<file path="config.mk">
export PLATFORM = ihp-sg13g2
export DESIGN_NAME = bias_ctrl_seq
export DESIGN_NICKNAME = d
export VERILOG_FILES = /design/src/rtl/bias_ctrl_seq.sv
export SDC_FILE = /design/constraint.sdc
export NUM_CORES = 1
export LEC_CHECK = 0
export ABC_CLOCK_PERIOD_IN_PS = 3700
export BUFFER_PORTS_ARGS = -buffer_cell sg13g2_buf_2
export CAP_MARGIN = 10
export CORE_MARGIN = 25
export CORE_UTILIZATION = 58
export CTS_CLUSTER_SIZE = 6
export DETAILED_ROUTE_END_ITERATION = 6
export PLACE_DENSITY = 0.95
export SETUP_SLACK_MARGIN = 0.02
export SLEW_MARGIN = 20
export SYNTH_ARGS = -nofsm -noshare
export SYNTH_HDL_FRONTEND = slang
export SYNTH_SLANG_ARGS = --single-unit
</file>
<file path="constraint.sdc">
create_clock -name CLK_I -period 3.7 [get_ports CLK_I]
set_input_delay 0.37 -clock CLK_I [delete_from_list [all_inputs] [get_ports CLK_I]]
set_output_delay 0.37 -clock CLK_I [all_outputs]
set_load 0.02 [all_outputs]
</file>
<file path="src/rtl/bias_ctrl_seq.sv">
// rtl/bias_ctrl_seq.sv - power-up sequencer, trim shadow and VBIAS gate for the EG1D80V bandgap/bias cell
// Walks OFF -> STARTUP -> SETTLE -> WAIT_VALID -> READY and latches FAULT until the request drops.
module bias_ctrl_seq #(
  parameter int unsigned STARTUP_CYCLES = 64,
  parameter int unsigned SETTLE_CYCLES  = 256,
  parameter int unsigned TIMEOUT_CYCLES = 4096,
  parameter int unsigned CNT_W          = 13,
  parameter logic [3:0]  TRIM_BIAS_RST  = 4'h8,
  parameter logic [4:0]  TRIM_CURV_RST  = 5'h10,
  parameter logic [4:0]  TRIM_VBG_RST   = 5'h10
) (
  input  logic       CLK_I,
  input  logic       RST_I,
  input  logic       REQ_I,
  input  logic       VBIAS_REQ_I,
  input  logic       TRIM_LOAD_I,
  input  logic [3:0] TRIM_BIAS_CFG_I,
  input  logic [4:0] TRIM_CURV_CFG_I,
  input  logic [4:0] TRIM_VBG_CFG_I,
  input  logic       BG_VALID_N_I,
  output logic       EN_O,
  output logic       EN_VBIAS_O,
  output logic       BG_STARTUP_O,
  output logic [3:0] TRIM_BIAS_O,
  output logic [4:0] TRIM_CURV_O,
  output logic [4:0] TRIM_VBG_O,
  output logic       READY_O,
  output logic       FAULT_O,
  output logic [2:0] STATE_O
);

  localparam logic [2:0] S_OFF     = 3'd0;
  localparam logic [2:0] S_STARTUP = 3'd1;
  localparam logic [2:0] S_SETTLE  = 3'd2;
  localparam logic [2:0] S_WAIT    = 3'd3;
  localparam logic [2:0] S_READY   = 3'd4;
  localparam logic [2:0] S_FAULT   = 3'd5;

  localparam logic [CNT_W-1:0] STARTUP_LAST = CNT_W'(STARTUP_CYCLES - 1);
  localparam logic [CNT_W-1:0] SETTLE_LAST  = CNT_W'(SETTLE_CYCLES - 1);
  localparam logic [CNT_W-1:0] TIMEOUT_LAST = CNT_W'(TIMEOUT_CYCLES - 1);
  localparam logic [CNT_W-1:0] CNT_MAX      = '1;

  logic [2:0]       state;
  logic [2:0]       stateNext;
  logic [CNT_W-1:0] cnt;
  logic             trimLoad;
  logic             vldMeta;
  logic             vldNS;
  logic             vldNSPrev;

  // The valid flag comes straight from the analog cell, so it is resynchronised
  // and also delayed one more cycle to filter single-cycle glitches in READY.
  always_ff @(posedge CLK_I or posedge RST_I) begin
    if (RST_I) begin
      vldMeta   <= 1'b1;
      vldNS     <= 1'b1;
      vldNSPrev <= 1'b1;
    end else begin
      vldMeta   <= BG_VALID_N_I;
      vldNS     <= vldMeta;
      vldNSPrev <= vldNS;
    end
  end

  always_comb begin
    stateNext = state;
    trimLoad  = 1'b0;
    if (!REQ_I) begin
      stateNext = S_OFF;
      trimLoad  = TRIM_LOAD_I && ((state == S_OFF) || (state == S_READY));
    end else begin
      case (state)
        S_OFF: begin
          stateNext = S_STARTUP;
          trimLoad  = TRIM_LOAD_I;
        end
        S_STARTUP: if (cnt == STARTUP_LAST) stateNext = S_SETTLE;
        S_SETTLE:  if (cnt == SETTLE_LAST) stateNext = S_WAIT;
        S_WAIT: begin
          if (!vldNS) stateNext = S_READY;
          else if (cnt == TIMEOUT_LAST) stateNext = S_FAULT;
        end
        S_READY: begin
          // New trims move the reference, so the bandgap has to re-qualify.
          if (TRIM_LOAD_I) begin
            stateNext = S_SETTLE;
            trimLoad  = 1'b1;
          end else if (vldNS && vldNSPrev) begin
            stateNext = S_FAULT;
          end
        end
        S_FAULT: stateNext = S_FAULT;
        default: stateNext = S_OFF;
      endcase
    end
  end

  // Outputs are decoded from the next state so they switch on the entry edge.
  always_ff @(posedge CLK_I or posedge RST_I) begin
    if (RST_I) begin
      state        <= S_OFF;
      cnt          <= '0;
      EN_O         <= 1'b0;
      EN_VBIAS_O   <= 1'b0;
      BG_STARTUP_O <= 1'b0;
      READY_O      <= 1'b0;
      FAULT_O      <= 1'b0;
      TRIM_BIAS_O  <= TRIM_BIAS_RST;
      TRIM_CURV_O  <= TRIM_CURV_RST;
      TRIM_VBG_O   <= TRIM_VBG_RST;
    end else begin
      state <= stateNext;
      if (stateNext != state) cnt <= '0;
      else if (cnt != CNT_MAX) cnt <= cnt + 1'b1;
      EN_O         <= (stateNext == S_STARTUP) || (stateNext == S_SETTLE) ||
                      (stateNext == S_WAIT) || (stateNext == S_READY);
      EN_VBIAS_O   <= (stateNext == S_READY) && VBIAS_REQ_I;
      BG_STARTUP_O <= (stateNext == S_STARTUP);
      READY_O      <= (stateNext == S_READY);
      FAULT_O      <= (stateNext == S_FAULT);
      if (trimLoad) begin
        TRIM_BIAS_O <= TRIM_BIAS_CFG_I;
        TRIM_CURV_O <= TRIM_CURV_CFG_I;
        TRIM_VBG_O  <= TRIM_VBG_CFG_I;
      end
    end
  end

  assign STATE_O = state;

endmodule

</file>
<file path="ihp-sg13g2_excerpts/config.mk">
# Excerpt of ihp-sg13g2/config.mk
# The design's config.mk overrides what is set with ?=.
export DONT_USE_CELLS += \
sg13g2_lgcp_1 \
sg13g2_sighold \
sg13g2_slgcp_1 \
sg13g2_dfrbp_2
export IO_PLACER_V ?= Metal2
export IO_PLACER_H ?= Metal3
export CORE_MARGIN ?= 17.5
export PLACE_DENSITY ?= 0.65
export MIN_ROUTING_LAYER    ?= Metal2
export MAX_ROUTING_LAYER    ?= Metal5
</file>
<file path="ihp-sg13g2_excerpts/tech.lef">
# Excerpt of ihp-sg13g2/lef/sg13g2_tech.lef
LAYER Metal1
  TYPE ROUTING ;
  DIRECTION HORIZONTAL ;
  PITCH 0.42 ;
  WIDTH 0.16 ;
END Metal1
LAYER Metal2
  TYPE ROUTING ;
  DIRECTION VERTICAL ;
  PITCH 0.48 ;
  WIDTH 0.20 ;
END Metal2
LAYER Metal3
  TYPE ROUTING ;
  DIRECTION HORIZONTAL ;
  PITCH 0.42 ;
  WIDTH 0.20 ;
END Metal3
LAYER Metal4
  TYPE ROUTING ;
  DIRECTION VERTICAL ;
  PITCH 0.48 ;
  WIDTH 0.20 ;
END Metal4
LAYER Metal5
  TYPE ROUTING ;
  DIRECTION HORIZONTAL ;
  PITCH 0.42 ;
  WIDTH 0.20 ;
END Metal5
# Excerpt of ihp-sg13g2/lef/sg13g2_stdcell.lef
SITE CoreSite
  CLASS CORE ;
  SIZE 0.48 BY 3.78 ;
END CoreSite
</file>
<file path="ihp-sg13g2_excerpts/setRC.tcl">
# Excerpt of ihp-sg13g2/setRC.tcl
# kohm/um and pF/um, for estimates until the routed wires are extracted.
set_layer_rc -layer Metal2 -resistance 2.53519E-03 -capacitance 1.69121E-04
set_layer_rc -layer Metal3 -resistance 1.54329E-03 -capacitance 1.82832E-04
set_layer_rc -layer Metal4 -resistance 6.31424E-04 -capacitance 1.66454E-04
set_layer_rc -layer Metal5 -resistance 6.84051E-04 -capacitance 8.57431E-05
set_wire_rc -signal -resistance 2.07259E-03 -capacitance 1.73072E-04
set_wire_rc -clock -resistance 2.48603E-03 -capacitance 1.44812E-04
</file>
<file path="ihp-sg13g2_excerpts/cells.lib">
/* Excerpt of the cell library that the flow read, with its values unchanged. Cells: for some kinds
   of gate, the type with the most total area after synthesis. Some cells of the worst setup path
   after layout are included. Delay tables are given for some arcs of that path, cut to the rows and
   columns near its slews and loads. Everything else is left out. */
/* ihp-sg13g2/lib/sg13g2_stdcell_typ_1p20V_25C.lib */
library (sg13g2_stdcell_typ_1p20V_25C) {
  delay_model : table_lookup;
  capacitive_load_unit (1,pf);
  leakage_power_unit : "1pW";
  time_unit : "1ns";
  voltage_unit : "1V";
  nom_temperature : 25;
  nom_voltage : 1.2;
  operating_conditions (sg13g2_stdcell_typ_1p20V_25C) {
    process : 1;
    temperature : 25;
    voltage : 1.2;
  }
  lu_table_template (TIMING_DELAY_7x7ds1) {
    variable_1 : input_net_transition;
    variable_2 : total_output_net_capacitance;
  }
  cell (sg13g2_a21oi_1) {
    area : 9.072;
    cell_leakage_power : 114.477;
    pin (Y) {
      direction : "output";
      function : "!((A1*A2)+B1)";
    }
    pin (A1) {
      direction : "input";
      capacitance : 0.00301392;
    }
    pin (A2) {
      direction : "input";
      capacitance : 0.00304949;
    }
    pin (B1) {
      direction : "input";
      capacitance : 0.00287829;
    }
  }
  cell (sg13g2_buf_1) {
    area : 7.2576;
    pin (X) {
      direction : "output";
      function : "A";
      timing () {
        related_pin : "A";
        timing_sense : positive_unate;
        timing_type : combinational;
        cell_fall (TIMING_DELAY_7x7ds1) {
          index_1 ("0.174, 0.3294");
          index_2 ("0.039, 0.0648");
          values ( \
            "0.198522, 0.256115", \
            "0.229552, 0.287209" \
          );
        }
      }
    }
    pin (A) {
      direction : "input";
      capacitance : 0.00226339;
    }
  }
  cell (sg13g2_dfrbpq_1) {
    area : 48.9888;
    cell_leakage_power : 510.516;
    pin (Q) {
      direction : "output";
      function : "IQ";
      timing () {
        related_pin : "CLK";
        timing_sense : non_unate;
        timing_type : rising_edge;
        cell_rise (TIMING_DELAY_7x7ds1) {
          index_1 ("0.0186, 0.0966");
          index_2 ("0.001, 0.0234");
          values ( \
            "0.156312, 0.221556", \
            "0.193883, 0.259702" \
          );
        }
      }
    }
    pin (CLK) {
      direction : "input";
      capacitance : 0.00276968;
    }
    pin (D) {
      direction : "input";
      capacitance : 0.00141962;
    }
    pin (RESET_B) {
      direction : "input";
      capacitance : 0.00508666;
    }
    ff (IQ,IQN) {
      clear : "RESET_B'";
      clocked_on : "CLK";
      next_state : "D";
    }
  }
  cell (sg13g2_inv_1) {
    area : 5.4432;
    cell_leakage_power : 63.0032;
    pin (Y) {
      direction : "output";
      function : "!(A)";
    }
    pin (A) {
      direction : "input";
      capacitance : 0.00286745;
    }
  }
  cell (sg13g2_mux2_1) {
    area : 18.144;
    cell_leakage_power : 246.339;
    pin (X) {
      direction : "output";
      function : "(!S*A0)+(S*A1)";
    }
    pin (A0) {
      direction : "input";
      capacitance : 0.00278055;
    }
    pin (A1) {
      direction : "input";
      capacitance : 0.00288461;
    }
    pin (S) {
      direction : "input";
      capacitance : 0.00505031;
    }
  }
  cell (sg13g2_nand3_1) {
    area : 9.072;
    pin (Y) {
      direction : "output";
      function : "!(A*B*C)";
      timing () {
        related_pin : "C";
        timing_sense : negative_unate;
        timing_type : combinational;
        cell_fall (TIMING_DELAY_7x7ds1) {
          index_1 ("0.174, 0.3294");
          index_2 ("0.001, 0.0234, 0.039, 0.0648");
          values ( \
            "0.099889, 0.250183, 0.344842, 0.499122", \
            "0.123249, 0.295429, 0.395541, 0.55316" \
          );
        }
      }
    }
    pin (A) {
      direction : "input";
      capacitance : 0.00287977;
    }
    pin (B) {
      direction : "input";
      capacitance : 0.00300949;
    }
    pin (C) {
      direction : "input";
      capacitance : 0.00297917;
    }
  }
  cell (sg13g2_nor2_1) {
    area : 7.2576;
    cell_leakage_power : 82.9235;
    pin (Y) {
      direction : "output";
      function : "!(A+B)";
    }
    pin (A) {
      direction : "input";
      capacitance : 0.00304068;
    }
    pin (B) {
      direction : "input";
      capacitance : 0.00291906;
    }
  }
  cell (sg13g2_nor3_1) {
    area : 9.072;
    pin (Y) {
      direction : "output";
      function : "!(A+B+C)";
      timing () {
        related_pin : "C";
        timing_sense : negative_unate;
        timing_type : combinational;
        cell_rise (TIMING_DELAY_7x7ds1) {
          index_1 ("0.0966, 0.174, 0.3294");
          index_2 ("0.001, 0.0234, 0.039");
          values ( \
            "0.079928, 0.28532, 0.42247", \
            "0.0963977, 0.315647, 0.452484", \
            "0.11943, 0.375461, 0.516709" \
          );
        }
      }
    }
    pin (A) {
      direction : "input";
      capacitance : 0.00301098;
    }
    pin (B) {
      direction : "input";
      capacitance : 0.00302226;
    }
    pin (C) {
      direction : "input";
      capacitance : 0.00289876;
    }
  }
  cell (sg13g2_nor4_1) {
    area : 10.8864;
    pin (Y) {
      direction : "output";
      function : "!(A+B+C+D)";
      timing () {
        related_pin : "A";
        timing_sense : negative_unate;
        timing_type : combinational;
        cell_rise (TIMING_DELAY_7x7ds1) {
          index_1 ("0.0186, 0.0966");
          index_2 ("0.001, 0.0234");
          values ( \
            "0.11587, 0.382602", \
            "0.141161, 0.408673" \
          );
        }
      }
    }
    pin (A) {
      direction : "input";
      capacitance : 0.00298675;
    }
    pin (B) {
      direction : "input";
      capacitance : 0.003003;
    }
    pin (C) {
      direction : "input";
      capacitance : 0.00297233;
    }
    pin (D) {
      direction : "input";
      capacitance : 0.00283259;
    }
  }
  cell (sg13g2_nor4_2) {
    area : 21.7728;
    pin (Y) {
      direction : "output";
      function : "!(A+B+C+D)";
      timing () {
        related_pin : "B";
        timing_sense : negative_unate;
        timing_type : combinational;
        cell_rise (TIMING_DELAY_7x7ds1) {
          index_1 ("0.174, 0.3294");
          index_2 ("0.001, 0.0468, 0.078");
          values ( \
            "0.148284, 0.429142, 0.614416", \
            "0.171035, 0.469407, 0.655678" \
          );
        }
      }
    }
    pin (A) {
      direction : "input";
      capacitance : 0.00575888;
    }
    pin (B) {
      direction : "input";
      capacitance : 0.00571716;
    }
    pin (C) {
      direction : "input";
      capacitance : 0.00567206;
    }
    pin (D) {
      direction : "input";
      capacitance : 0.00553397;
    }
  }
}
</file>
; Yosys cells after proc, flatten, opt, wreduce, memory -nomap -nowiden
; Index checks and enable logic that the tools add are counted.
; Widths: inputs -> output; s select.
[word_totals]
out_inout_bits = 22
word_cells = 51
reg_bits = 38
inputBits = 20
[classes]
reduce_logical = 9
addsub = 1
n_eq_ne = 15
n_mux = 13
[ops]
columns = cell, n
row1 = $mux 13, 2
row2 = $mux 3, 7
row3 = $pmux 3 s6, 1
row4 = $add 13x1->13 const B, 1
row5 = $eq 13x12->1 const B, 1
row6 = $eq 13x6->1 const B, 1
row7 = $eq 13x8->1 const B, 1
row8 = $ne 13x13->1 const B, 1
row9 = $eq 3x2->1 const B, 4
row10 = $eq 3x3->1 const B, 4
row11 = $eq 3x1->1 const B, 2
row12 = $logic_or 1x1->1, 4
row13 = $logic_and 1x1->1, 3
row14 = $logic_not 3->1, 1
row15 = $ne 3x3->1, 1
row16 = $mux 1, 2
row17 = $pmux 1 s2, 1
row18 = $reduce_bool 2->1, 1

; Longest topological paths before layout
[depth]
depth_word = 9
mapped_depth = 8
depth_no_buf = 6

; Worst setup path after synthesis
; No wires, ideal clock.
[synth_timing]
path_kind = flip-flop to flip-flop
startpoint = register cnt[8]
endpoint = register cnt[0]
path_buffers = 1
arrival_ps = 1213
path_stages_with_launch = 8
setup_slack_ps = 2364
cell_sequence = dfrbpq_1 > or4_1 > or4_1 > o21ai_1 > a21o_1 > nand3_1 > buf_4 > nor2_2
[synth_between]
elab_chain_len = 7
word_cells_on_any_way = 13
classes_between = 5 x eq/ne / 7 x mux / 1 x reduce/logical
[synth_rtl]
columns = item, line
row1 = start: declaration, 46  ; logic [CNT_W-1:0] cnt;
row2 = start signal: assignment, 115  ; else if (cnt != CNT_MAX) cnt <= cnt + 1'b1;
row3 = $eq 13x12->1, 82  ; else if (cnt == TIMEOUT_LAST) stateNext = S_FAULT;
row4 = $mux 3, 82
row5 = $mux 3, 81  ; if (!vldNS) stateNext = S_READY;
row6 = $pmux 3 s6, 73  ; case (state)
row7 = $mux 3, 69  ; if (!REQ_I) begin
row8 = $ne 3x3->1, 114  ; if (stateNext != state) cnt <= '0;
row9 = $mux 13 or $reduce_bool 2->1 (tied branches), -
; Several ways; a longest one is shown, not always the timed one.
; A chain may end at the register's enable or synchronous reset.

; Worst setup path in the final report
[layout_timing]
startpoint = register cnt[2]
endpoint = register cnt[7]
; Same word-level chain as after synthesis.

; Cells and area after synthesis, for the excerpt's cell types
[synth_cells_by_type]
columns = cell_type, n, area_um2
row1 = dfrbpq_1, 38, 1861.6
row2 = mux2_1, 11, 199.6
row3 = nor2_1, 19, 137.9
row4 = a21oi_1, 13, 117.9
row5 = inv_1, 14, 76.2
row6 = nand3_1, 6, 54.4
row7 = nor4_1, 4, 43.5
row8 = nor3_1, 4, 36.3
row9 = buf_1, 3, 21.8
row10 = nor4_2, 1, 21.8
row11 = other types (19), 64, 696.7
row12 = total, 177, 3267.7

; Slew, load and delay along the final worst setup path
; With extracted wires. A load is pins plus wire; the timer also models wire resistance, so a delay can differ from the table's value at that load.
[layout_launch]
path_kind = flip-flop to flip-flop
launch_clk_at_ns = 0.2159
[layout_arcs]
columns = cell_type, arc, edge_in_out, input_wire_delay_ns, input_slew_ns, fanout, output_load_pF, cell_delay_ns, out_arrival_ns
row1 = dfrbpq_1, CLK to Q, rise to rise, 0.0000, 0.0396, 4, 0.0193, 0.2198, 0.4356
row2 = nand4_1, B to Y, rise to fall, 0.0002, 0.0859, 3, 0.0208, 0.2549, 0.6908
row3 = nor4_2, B to Y, fall to rise, 0.0004, 0.2552, 3, 0.0137, 0.2407, 0.9319
row4 = nor4_1, C to Y, rise to fall, 0.0002, 0.1856, 1, 0.0046, 0.0926, 1.0246
row5 = nor4_1, A to Y, fall to rise, 0.0000, 0.0591, 1, 0.0072, 0.2026, 1.2273
row6 = nand3_1, C to Y, rise to fall, 0.0001, 0.1785, 6, 0.0352, 0.3229, 1.5503
row7 = buf_1, A to X, fall to fall, 0.0006, 0.3074, 8, 0.0507, 0.2507, 1.8016
row8 = nor3_1, C to Y, fall to rise, 0.0007, 0.1628, 1, 0.0021, 0.1049, 1.9072
[layout_path_end]
arrival_ns = 1.9072
required_ns = 3.7833
setup_slack_ns = 1.8761

==> flow_summary_export.csv <==
group,metric,value,unit
timing,fin_crit_sh,0.4930,
final_layout,area_growth,17.05,%
worst_setup_path,ff2ff_path_depth,7,
synth,synth_top_cell_by_area,"dfrbpq_1",
global_route,grt_overflow,0,
floorplan,die-height,125.1,µm
global_route,first_global_vias,1507,
synth,yosysSeqAreaShare,0.5697,
worst_setup_path,endpoint_kind,"register",
routing,post-route-drc-count,0,
clock_network,post-cts-setup-buffers,0,
final_layout,postLayoutCoreUtil,0.7158,
worst_setup_path,crit_arrival,1.91,ns
placed_design,gp_congestion,0.5287,
synth,syn_area,0.003268,mm²
synth,synth-seq-cells,38,
floorplan,die_w,125.1,µm
synth,yosysWarningCount,1,
worst_setup_path,reg2reg_from,"cnt[2]",
worst_setup_path,slowest_stage,"nand3_1",
worst_hold_path,holdPathEnd,"vldNS",
floorplan,pin_count,42,
routing,drt_iter0_markers,119,
worst_setup_path,cp.required,3.78,ns
clock_network,clk_latency,0.22,ns
worst_hold_path,min_path_type,"register to register",
worst_setup_path,r2r_slack,1.88,ns
power_and_ir_drop,ir_worst_vdd,1220,µV
worst_hold_path,min_delay_path_depth,0,
clock_network,clkSinkCount,38,
placed_design,hpwl,4.865,mm
timing,drv_fanout,0,
global_route,antenna_found_initial,0,
global_route,grtUsageTotal,0.05842,
worst_setup_path,critPathMaxFanout,8,
routing,wire_per_inst,27.22,µm
worst_setup_path,cp.buffers_inverters,1,
timing,slew-limit-headroom,0.8774,
final_layout,final_common_cell,"buf_2",
synth,synth_top_area_share,0.5697,
synth,syn_inst,177,
clock_network,cts_tree,"built",
synth,synth_nets,197,
routing,num_vias,1522,
floorplan,rows,19,
worst_setup_path,crit_top_cell,"nor4_1",
worst_setup_path,cp_top_family,"simple AND/OR/NAND/NOR gates",
worst_hold_path,hold_start,"vldMeta",
timing,skew,0.005743,ns
routing,vias_per_cell,6.449,
timing,post-route-min-period,1.824,ns
final_layout,final_cell_mix,"buf_2 (41), dfrbpq_1 (38), nor2_1 (19), inv_1 (16), a21oi_1 (13)",
worst_setup_path,rr_endpoint,"cnt[7]",
timing,tns,0,ns
synth,yosys_most_used_dff,"dfrbpq_1",
floorplan,coreArea,0.005343,mm²
clock_network,clk_pin_slew,0.04,ns
clock_network,hold_buffers,0,
power_and_ir_drop,leakagePower,122.9,nW
timing,hold_viol,0,
synth,ys_types,29,
timing,hold_ws,0.1948,ns
final_layout,num_antenna_cells,0,
global_route,grt_max_degree,9,
worst_setup_path,path_class,"register to register",
final_layout,drive_gt1_frac,0.2627,
clock_network,cts_resized,0,
global_route,grt_pass1_wl,10.02,mm
clock_network,cts_buffers,9,
timing,worst_slew_pin_slew,0.3074,ns
power_and_ir_drop,p_per_area,223.8,mW/mm²
placed_design,portBuffers,41,
worst_setup_path,slowest_delay,0.32,ns
worst_setup_path,start_kind,"register",
run,maxCapViolations,0,
synth,synth.area.top_cells,"dfrbpq_1 (57%), mux2_1 (6.1%), nor2_1 (4.2%)",
clock_network,htreeDepth,3,
clock_network,root_buffer,"buf_4",
clock_network,clockBufferDepth,2,
floorplan,start_util,0.6115,
timing,fmax,548.3,MHz
timing,rsz0062_at_grt,"false",
status,status,"finished clean",
synth,syn_avg_cell_area,18.46,µm²
final_layout,nets,256,
floorplan,die-area,0.01564,mm²
worst_setup_path,crit_chain,"nand4_1 -> nor4_2 -> nor4_1 -> nor4_1 -> nand3_1 -> buf_1 -> nor3_1",
routing,ant_nets,0,
timing,setup_viol,0,
routing,wl,6.424,mm
routing,dr.pass1.iters,4,
floorplan,tap_cells,0,
timing,finalMaxSlewViolations,0,
cells by family after synthesis:
family,count (synthesis),synth area share
buffers and inverters,18,0.03443
AO/OA/AOI/OAI,23,0.07216
multiplexers,11,0.06108
flip-flops,38,0.5697
XOR/XNOR,6,0.02665
AND/OR/NAND/NOR,81,0.2360
synthesized netlist by cell type, types with 2 or more instances:
cell / number
a21o_1: 2
nand2b_1: 4
nor3_1: 4
nand4_1: 4
nor2_1: 19
nor4_1: 4
or4_1: 3
inv_1: 14
nand3b_1: 3
nor2b_1: 3
xnor2_1: 2
xor2_1: 4
a21oi_1: 13
dfrbpq_1: 38
o21ai_1: 3
and2_1: 6
buf_1: 3
nor2b_2: 3
a22oi_1: 2
nand3_1: 6
mux2_1: 11
nor2_2: 8
a221oi_1: 3
nand2_1: 10
how the worst max path moves through the flow:
stage          startpoint      to  slack [ns]  cells after the start
3_5_place_dp       cnt[2]  cnt[7]        1.94                      7
3_3_place_gp       cnt[2]  cnt[7]        2.04                      7
5_1_grt            cnt[1]  cnt[7]        1.73                      7
4_1_cts            cnt[2]  cnt[7]        1.89                      7
6_report           cnt[2]  cnt[7]        1.88                      7
2_1_floorplan      cnt[8]  cnt[0]        2.36                      7
power breakdown:
group	switching, W	internal (W)	total [W]
Sequential	0.0000122	0.000585	0.000597
Clock	0.0000895	0.0000907	0.000180
Combinational	0.0000444	0.0000347	0.0000791
Total	0.000146	0.000710	0.000856
cell type report:
| class | instances | area (µm²) |
|---|---|---|
| Clock buffer | 9 | 130.6 |
| Clock inverter | 2 | 10.89 |
| Fill cell | 213 | 1519 |
| Inverter | 14 | 76.20 |
| Multi-Input combinational cell | 121 | 1294 |
| Sequential cell | 38 | 1862 |
| Timing Repair Buffer | 52 | 451.8 |
worst register-to-register path: cells and delay by family, from the launching register on:
kind	cells	stage delay (ns)
flip-flops	1	0.22
buffers and inverters	1	0.25
AND/OR/NAND/NOR	6	1.22
per-stage QoR:
stage | setup WS [ns] | std cells | area [µm²] | total power, W
final | 1.876 | 236 | 3825 | 0.0008560
after global routing | 1.727 | 236 | 3825 | 0.0008882
after CTS | 1.892 | 236 | 3825 | 0.0008618
after detailed placement | 1.944 | 225 | 3683 | 0.0006818
after global placement | 2.042 | 225 | 3683 | 0.0006777
after floorplan | 2.364 | 177 | 3268 | 0.0006448
layer usage:
layer	part of all wire	up-vias	global-route usage	wire length, µm
Metal3	0.42	64	0.08833	2716
Metal1	-	754	-	-
Metal4	0.047	0	0.001774	303
Metal2	0.53	704	0.1511	3404
Metal5	0	-	0	0
flip-flops by register name, indices dropped and copies added (netlist names):
register,flops
cnt,13
TRIM_CURV_O,5
TRIM_VBG_O,5
TRIM_BIAS_O,4
STATE_O,3
BG_STARTUP_O,1
EN_O,1
EN_VBIAS_O,1
FAULT_O,1
READY_O,1
vldMeta,1
vldNS,1
vldNSPrev,1
(Power assumes the default switching activity.)
